`src/rtl/bfm_ahbl_apb_bridge_mc.sv`:
```
// AHB-Lite slave to multi-channel APB3 master bridge; slot index taken from HADDR[SLOT_LSB+3:SLOT_LSB].
// Optional APB_TIMEOUT_EN adds an ACCESS wait limit of TIMEOUT_CYCLES; TPD is carried for harness compatibility only.
module bfm_ahbl_apb_bridge_mc #(
  parameter int NUM_SLAVES     = 16,
  parameter int SLOT_LSB       = 8,
  parameter int PADDR_W        = 8,
  parameter int TIMEOUT_CYCLES = 256,
  parameter int TPD            = 1
) (
  input  logic                    HCLK,
  input  logic                    HRESET,
  input  logic                    HSEL,
  input  logic [31:0]             HADDR,
  input  logic                    HWRITE,
  input  logic [1:0]              HTRANS,
  input  logic [2:0]              HSIZE,
  input  logic [31:0]             HWDATA,
  input  logic                    HREADYIN,
  output logic [31:0]             HRDATA,
  output logic                    HREADYOUT,
  output logic                    HRESP,
  output logic [PADDR_W-1:0]      PADDR,
  output logic [NUM_SLAVES-1:0]   PSEL,
  output logic                    PENABLE,
  output logic                    PWRITE,
  output logic [31:0]             PWDATA,
  input  logic [32*NUM_SLAVES-1:0] PRDATA,
  input  logic [NUM_SLAVES-1:0]   PREADY,
  input  logic [NUM_SLAVES-1:0]   PSLVERR
);

  if (NUM_SLAVES < 1 || NUM_SLAVES > 16 || PADDR_W < 1 || PADDR_W > 32 ||
      SLOT_LSB < 0 || SLOT_LSB > 28 || TIMEOUT_CYCLES < 1 || TIMEOUT_CYCLES > 65535 ||
      TPD < 0) begin : g_bad_params
    $error("bfm_ahbl_apb_bridge_mc: parameter out of range");
  end

  typedef enum logic [2:0] {
    ST_IDLE, ST_DPHASE, ST_SETUP, ST_ACCESS, ST_ERR1, ST_ERR2
  } state_t;

  state_t               state_q, state_d;
  logic [PADDR_W-1:0]   paddr_q, paddr_d;
  logic                 pwrite_q, pwrite_d;
  logic [3:0]           idx_q, idx_d;
  logic [31:0]          pwdata_q, pwdata_d;
  logic [31:0]          hrdata_q, hrdata_d;

  logic                 accept;
  logic [3:0]           idx_in;
  logic                 legal_in;
  logic [31:0]          sel_prdata;
  logic                 sel_pready;
  logic                 sel_pslverr;
  logic                 timeout_hit;
  logic                 psel_en;

  assign accept   = HSEL & HREADYIN & HTRANS[1];
  assign idx_in   = HADDR[SLOT_LSB+3:SLOT_LSB];
  assign legal_in = ({1'b0, idx_in} < 5'(NUM_SLAVES)) && (HSIZE <= 3'b010);

  always_comb begin
    sel_prdata  = '0;
    sel_pready  = 1'b0;
    sel_pslverr = 1'b0;
    for (int i = 0; i < NUM_SLAVES; i++) begin
      if (idx_q == 4'(i)) begin
        sel_prdata  = PRDATA[32*i +: 32];
        sel_pready  = PREADY[i];
        sel_pslverr = PSLVERR[i];
      end
    end
  end

`ifdef APB_TIMEOUT_EN
  logic [15:0] tmo_cnt_q, tmo_cnt_d;

  always_comb begin
    tmo_cnt_d = tmo_cnt_q;
    if (state_q == ST_SETUP)
      tmo_cnt_d = '0;
    else if (state_q == ST_ACCESS && !sel_pready)
      tmo_cnt_d = tmo_cnt_q + 16'd1;
  end

  assign timeout_hit = (state_q == ST_ACCESS) && !sel_pready &&
                       (tmo_cnt_d == 16'(TIMEOUT_CYCLES));

  always_ff @(posedge HCLK or posedge HRESET) begin
    if (HRESET) tmo_cnt_q <= '0;
    else        tmo_cnt_q <= tmo_cnt_d;
  end
`else
  assign timeout_hit = 1'b0;
`endif

  always_ff @(posedge HCLK or posedge HRESET) begin
    if (HRESET) state_q <= ST_IDLE;
    else        state_q <= state_d;
  end

  // Only IDLE accepts; a transfer shown during ERR2 is cancelled by the master.
  always_comb begin
    state_d = state_q;
    case (state_q)
      ST_IDLE: begin
        if (accept) begin
          if (!legal_in)   state_d = ST_ERR1;
          else if (HWRITE) state_d = ST_DPHASE;
          else             state_d = ST_SETUP;
        end
      end
      ST_DPHASE: state_d = ST_SETUP;
      ST_SETUP:  state_d = ST_ACCESS;
      ST_ACCESS: begin
        if (sel_pready)       state_d = sel_pslverr ? ST_ERR1 : ST_IDLE;
        else if (timeout_hit) state_d = ST_ERR1;
      end
      ST_ERR1:   state_d = ST_ERR2;
      ST_ERR2:   state_d = ST_IDLE;
      default:   state_d = ST_IDLE;
    endcase
  end

  always_comb begin
    HREADYOUT = 1'b1;
    HRESP     = 1'b0;
    PENABLE   = 1'b0;
    psel_en   = 1'b0;
    case (state_q)
      ST_DPHASE: HREADYOUT = 1'b0;
      ST_SETUP: begin
        HREADYOUT = 1'b0;
        psel_en   = 1'b1;
      end
      ST_ACCESS: begin
        HREADYOUT = 1'b0;
        psel_en   = 1'b1;
        PENABLE   = 1'b1;
      end
      ST_ERR1: begin
        HREADYOUT = 1'b0;
        HRESP     = 1'b1;
      end
      ST_ERR2:   HRESP = 1'b1;
      default: ;
    endcase
    PSEL = '0;
    for (int i = 0; i < NUM_SLAVES; i++)
      PSEL[i] = psel_en && (idx_q == 4'(i));
  end

  // Address-phase fields are captured once at accept so they stay stable through ACCESS.
  always_comb begin
    paddr_d  = paddr_q;
    pwrite_d = pwrite_q;
    idx_d    = idx_q;
    pwdata_d = pwdata_q;
    hrdata_d = hrdata_q;
    if (state_q == ST_IDLE && accept) begin
      paddr_d  = HADDR[PADDR_W-1:0];
      pwrite_d = HWRITE;
      idx_d    = idx_in;
    end
    if (state_q == ST_DPHASE)
      pwdata_d = HWDATA;
    if (state_q == ST_ACCESS && sel_pready && !sel_pslverr && !pwrite_q)
      hrdata_d = sel_prdata;
  end

  always_ff @(posedge HCLK or posedge HRESET) begin
    if (HRESET) begin
      paddr_q  <= '0;
      pwrite_q <= 1'b0;
      idx_q    <= '0;
      pwdata_q <= '0;
      hrdata_q <= '0;
    end else begin
      paddr_q  <= paddr_d;
      pwrite_q <= pwrite_d;
      idx_q    <= idx_d;
      pwdata_q <= pwdata_d;
      hrdata_q <= hrdata_d;
    end
  end

  assign PADDR  = paddr_q;
  assign PWRITE = pwrite_q;
  assign PWDATA = pwdata_q;
  assign HRDATA = hrdata_q;

endmodule

```
`config.mk`:
```
export PLATFORM = asap7
export DESIGN_NAME = bfm_ahbl_apb_bridge_mc
export DESIGN_NICKNAME = d
export VERILOG_FILES = /design/src/rtl/bfm_ahbl_apb_bridge_mc.sv
export SDC_FILE = /design/constraint.sdc
export NUM_CORES = 1
export LEC_CHECK = 0
export BUFFER_PORTS_ARGS = -buffer_cell BUFx2_ASAP7_75t_R
export CAP_MARGIN = 30
export CELL_PAD_IN_SITES_DETAIL_PLACEMENT = 0
export CELL_PAD_IN_SITES_GLOBAL_PLACEMENT = 1
export CORE_AREA = 1 1 23.5 23.7
export CORNER = TC
export CTS_BUF_LIST = BUFx4_ASAP7_75t_R BUFx8_ASAP7_75t_R
export CTS_CLUSTER_DIAMETER = 25
export DETAILED_ROUTE_END_ITERATION = 8
export DIE_AREA = 0 0 24.5 24.7
export PLACE_DENSITY = 0.79
export SETUP_SLACK_MARGIN = 40.0
export SKIP_CTS_REPAIR_TIMING = 1
export SYNTH_ARGS = -nofsm -noshare
export SYNTH_HDL_FRONTEND = slang
export SYNTH_SLANG_ARGS = --single-unit
```
`constraint.sdc`:
```
# times in ps, capacitances in fF
create_clock -name HCLK -period 550 [get_ports HCLK]
set_input_delay 27.5 -clock HCLK [delete_from_list [all_inputs] [get_ports HCLK]]
set_output_delay 27.5 -clock HCLK [all_outputs]
set_load 5 [all_outputs]
```
**After elaboration in Yosys (flattened, before gate mapping)**

Index checks and enable logic that the tools add are counted.

- RAM bits: 0
- Register bits after elaboration: 80
- Bits in read-only memories: 0
- Input port bits: 618
- Word-level logic and storage cells: 117
- Memories: 0
- Latch bits: 0
- Output and inout bits: 92

- Shift-type cells: 0
- Divide/modulo/power cells: 0
- Multiplexer cells: 58
- Eq/ne operators: 22
- Reductions and logical operators: 28
- Multipliers: 0
- Add/sub/neg operators: 0
- $lt $le $gt $ge: 1
- Bitwise gates (word level): 2

Operators with widths:

| cell | count |
|---|---|
| 32-bit two-way mux | 16 |
| 1-bit two-way mux | 36 |
| 4-bit equality test (second input constant) | 8 |
| 1-bit logical AND | 20 |
| 4-bit by 3-bit equality test with 1-bit output (second input constant) | 4 |
| 3-bit one-hot mux with 5 select lines | 1 |
| 3-bit two-way mux | 4 |
| 4-bit by 2-bit equality test with 1-bit output (second input constant) | 2 |
| 3-bit by 2-bit equality test with 1-bit output (second input constant) | 2 |
| 3-bit equality test (second input constant) | 2 |
| 4-bit by 1-bit equality test with 1-bit output (second input constant) | 1 |
| 4-bit zero test | 1 |
| 2-bit != test (second input constant) | 2 |
| 2-bit OR reduction | 2 |
| 4-bit OR reduction | 1 |
| 3-bit by 1-bit equality test with 1-bit output (second input constant) | 1 |
| 3-bit by 2-bit less-or-equal comparator with 1-bit output (second input constant) | 1 |
| 3-bit zero test | 1 |
| 1-bit bitwise AND | 2 |
| 1-bit zero test | 2 |
| 2-bit two-way mux | 1 |
| 2-bit AND reduction | 1 |

**Depth between registers and ports, before layout**

- Depth after elaboration: 20
- Depth in mapped cells: 11
- Gate-level depth less buffers: 7

**Worst setup path after synthesis**

Ideal clock, no wire load.

- Path type: reg-to-reg
- From: reg idx_q[0]
- To: reg state_q[2]
- Stages on the path, launching flop included: 11
- Slack: 185.6 ps
- Library setup time: 26.8 ps
- Buffers on the path: 3
- Arrival: 337.6 ps
- Required time: 523.2 ps
- Cells stage by stage: DFFASRHQNx1 -> INVx1 -> BUFx2 -> AO21x1 -> AOI221x1 -> AO31x2 -> AO221x1 -> BUFx4f -> BUFx3 -> OA21x2 -> NOR3x1

- Cells in the longest elaborated chain, start to end: 20
- Elaborated cells on any way between the ends: 53

RTL lines:

| what | line | source |
|---|---|---|
| start: declaration | 45 | `logic [3:0] idx_q, idx_d;` |
| start signal: assignment | 181 | `idx_q <= idx_d;` |
| 4-bit zero test | 67 | `if (idx_q == 4'(i)) begin` |
| 1-bit two-way mux (16 in series) | 67 |  |
| 3-bit two-way mux (2 in series) | 116 | `if (sel_pready) state_d = sel_pslverr ? ST_ERR1 : ST_IDLE;` |
| 3-bit one-hot mux with 5 select lines | 105 | `case (state_q)` |
| end signal: assignment | 99 | `else state_q <= state_d;` |
| end: declaration | 42 | `state_t state_q, state_d;` |

Several ways; a longest one is shown, not always the timed one. The select of a mux whose other input is x is not followed.
A chain may end at the register's enable or synchronous reset.

**Final worst setup path**

- From: reg idx_q[1]
- To: reg hrdata_q[23], in the netlist HRDATA[23]

- Cells in the longest elaborated chain, start to end: 20
- Elaborated cells on any way between the ends: 68

RTL lines:

| what | line | source |
|---|---|---|
| 4-bit zero test | 67 |  |
| 1-bit two-way mux (16 in series) | 67 |  |
| 1-bit logical AND or 1-bit zero test (tied branches) | 167 | `if (state_q == ST_ACCESS && sel_pready && !sel_pslverr && !pwrite_q)` |
| 1-bit logical AND (2 in series) | 167 |  |
| end signal: assignment | 183 | `hrdata_q <= hrdata_d;` |
| end: declaration | 47 | `logic [31:0] hrdata_q, hrdata_d;` |

Several ways; a longest one is shown, not always the timed one.

==> results_dict.tcl <==
set metrics [dict create \
    p_int_mw 1.23 \
    async_flop_share_pct 100 \
    path_class "flop to flop" \
    grt_pass1_vias 15000 \
    rsz0062_at_grt "no" \
    start_util_pct 27.5 \
    vias 16600 \
    cp_max_fo 24 \
    power.density_nw_per_um2 12400 \
    pwr-share-seq_pct 13.7 \
    first_pass_iters 4 \
    die_h_um 24.7 \
    crit_required_ps 589 \
    post-route-drc-count 0 \
    cp.buffers_inverters 2 \
    ys_types 41 \
    synth-warning-count 1 \
    die_x_um 24.5 \
    max_stage_delay_ps 77 \
    io_pins 710 \
    grt_use_m2_pct 28.7 \
    numCtsBuffers 9 \
    critPathArrivalTime_ps 532 \
    grt_max_degree 59 \
    cts_sinks 80 \
    rows 83 \
    synthCells 1123 \
    grt_pass1_wl_um 9790 \
    pre_cts_slack_ps 59.7 \
    cts_tree "done" \
    fillers 2552 \
    setup_slack_ps 57.2 \
    swShare_pct 49.9 \
    use_m4_pct 7.30 \
    placed_cells 1965 \
    die_area_um2 605 \
    fin_tns_setup_ps 0 \
    cts_buffer_depth 2 \
    crit_path_top_delay_cell "DFFASRHQNx1" \
    globalRoutem3Util_pct 24.0 \
    hold_viol 0 \
    fin_cells 2029 \
    clk_transition_reported_paths_ps 20 \
    avgSynthCellArea_um2 0.123 \
    ir_drop_mv 4.75 \
    synth_ff_type "DFFASRHQNx1" \
    place_hpwl_um 5890 \
    drive_gt1_share_pct 62.2 \
    cp_common_cell "AO31x2" \
    crit_family "compound AO/OA/AOI/OAI gates" \
    root_buffer "BUFx8" \
    worst_slew_pin_slew_ps 239 \
    relSlewSlack_pct 25.3 \
    portBuffers 688 \
    max-cap-violations 0 \
    synth_area_leader_cell "DFFASRHQNx1" \
    pwr-share-comb_pct 80.5 \
    cts_max_level 3 \
    outcome "complete, no violations" \
    synth_seq_cells 80 \
    antenna_left 0 \
    grt_busiest_layer "M2" \
    end_kind "flop" \
    power.switching_mw 1.22 \
    drt_iter0_markers 444 \
    synth.cell_area_um2 138 \
    grt_use_total_pct 13.7 \
    critPathLaunchType "flop" \
    vias_per_cell 8.18 \
    fmax_ghz 2.03 \
    ys_top_cells_by_area "DFFASRHQNx1, OA21x2, AO21x1" \
    fin_nets 2476 \
    place.gp.congestion 0.632 \
    holdCritPathClass "input pin to flop" \
    area_growth_pct 42.1 \
    finalMaxSlewViolations 0 \
    coreArea_um2 503 \
    clk_latency_ps 58 \
    wl_per_cell_um 3.59 \
    period_minus_slack_ps 493 \
    p_leak_nw 161 \
    antenna_cells 0 \
    synth_top_area_share_pct 21.9 \
    finalClockSkew_ps 4.59 \
    worstPathCellList "BUFx3 -> NOR2x1 -> OA211x2 -> AO31x2 -> AO31x2 -> AO221x2 -> NAND3x2 -> BUFx6f -> OA31x2" \
    timing.final.crit_share_pct 89.6 \
    drt-total-wl_um 7290 \
    gr-total-overflow 0 \
    synth-seq-area-share_pct 21.9 \
    clkPwrFrac_pct 5.8 \
    setup_viol 0 \
]
-- final cells by class --
cell class                 instances  area [um^2]  share of cell area [%]
clock buffer                      10         1.75                   0.890
clock inverter                     6         1.04                   0.527
inverter                          88         3.94                    2.00
multi-input combinational        827         94.1                    47.9
sequential                        80         30.3                    15.4
tap                              166         4.84                    2.46
tie                               80         3.50                    1.78
timing repair buffer             772         57.1                    29.0
-- worst min-delay path, delay by kind of cell --
kind	cells	cell delay, ps
buf+inv	2	32
compound gates	1	22
-- power by group through the flow --
| stage | logic [mW] | registers, mW | clock network (mW) |
|---|---|---|---|
| 2_1_floorplan | 1.57 | 0.327 | 0 |
| 3_3_place_gp | 1.94 | 0.338 | 0 |
| 3_5_place_dp | 1.94 | 0.339 | 0 |
| 4_1_cts | 1.95 | 0.335 | 0.144 |
| 5_1_grt | 2.04 | 0.339 | 0.149 |
| 6_report | 1.97 | 0.334 | 0.142 |
-- cells in the final DEF, fill, tap and decap left out, types with 8 or more instances in the layout --
master,Yosys,routed
AND2x2,87,87
AND3x1,44,44
AND4x1,10,10
AO21x1,131,130
AO221x1,65,64
AO222x2,13,13
AO22x1,27,27
AO31x2,34,34
AO32x1,93,93
BUFx2,105,733
BUFx3,14,35
BUFx8,0,10
DFFASRHQNx1,80,80
INVx1,86,84
NAND2x1,41,41
OA211x2,16,16
OA21x2,145,145
OA31x2,19,19
OAI21x1,13,13
OR2x2,36,36
OR4x1,8,8
TIEHIx1,1,80
-- state kept, by name, summed over array words and instances, names as in the netlist --
signal	cells
HRDATA	32
idx_q	4
PWDATA	32
state_q	3
PWRITE	1
PADDR	8
-- through the flow --
step | instance area [um^2] | hold slack, ps | utilization [%] | total power [mW]
after floorplan | 142 | 38.2 | - | 1.90
after global placement | 190 | 54.6 | 37.8 | 2.27
after detailed placement | 190 | 54.7 | 37.8 | 2.28
after CTS | 193 | -13.7 | 38.3 | 2.43
after global routing | 197 | 2.40 | 39.1 | 2.52
final | 197 | 7.07 | 39.1 | 2.45
-- Yosys cell counts, types with 14 or more instances --
cell	number
OA31x2	19
DFFASRHQNx1	80
AO22x1	27
OA211x2	16
OR2x2	36
NAND2x1	41
AO221x1	65
BUFx3	14
AO32x1	93
AND3x1	44
BUFx2	105
AO31x2	34
OA21x2	145
AND2x2	87
INVx1	86
AO21x1	131
-- path summary, 6_finish.rpt --
path | startpoint | slack, ps | end | cells after the start
max | idx_q[1]$_DFFE_PP0P_ | 57 | HRDATA[23]$_DFFE_PP0P_ | 9
min in group asynchronous | HRESET | 10 | PWDATA[15]$_DFFE_PP0P_ | 2
min reg2reg | PWDATA[7]$_DFFE_PP0P_ | 70 | PWDATA[7]$_DFFE_PP0P_ | 2
max reg2reg | idx_q[1]$_DFFE_PP0P_ | 57 | HRDATA[23]$_DFFE_PP0P_ | 9
max in group asynchronous | HRESET | 402 | state_q[1]$_DFFE_PP0P_ | 3
min | HADDR[1] | 7 | PADDR[1]$_DFFE_PP0P_ | 3
-- layer usage --
metal,wire length [um],vias up
M1,-,5714
M2,2470,8679
M3,2990,1728
M4,1090,468
M5,737,0
M6,0,0
M7,0,-
-- logic make-up (layout without fill, tap and decap cells) --
group / after synthesis / count (layout) / share of synthesized area (%)
other: 1 / 80 / 0.0316
DFF: 80 / 80 / 21.9
and+or+nand+nor: 245 / 245 / 16.1
buffers and inverters: 215 / 876 / 10.1
xor gates and xnor gates: 1 / 1 / 0.116
AOI/OAI and AO/OA: 581 / 581 / 51.8
Power figures use the tool's default switching activity.
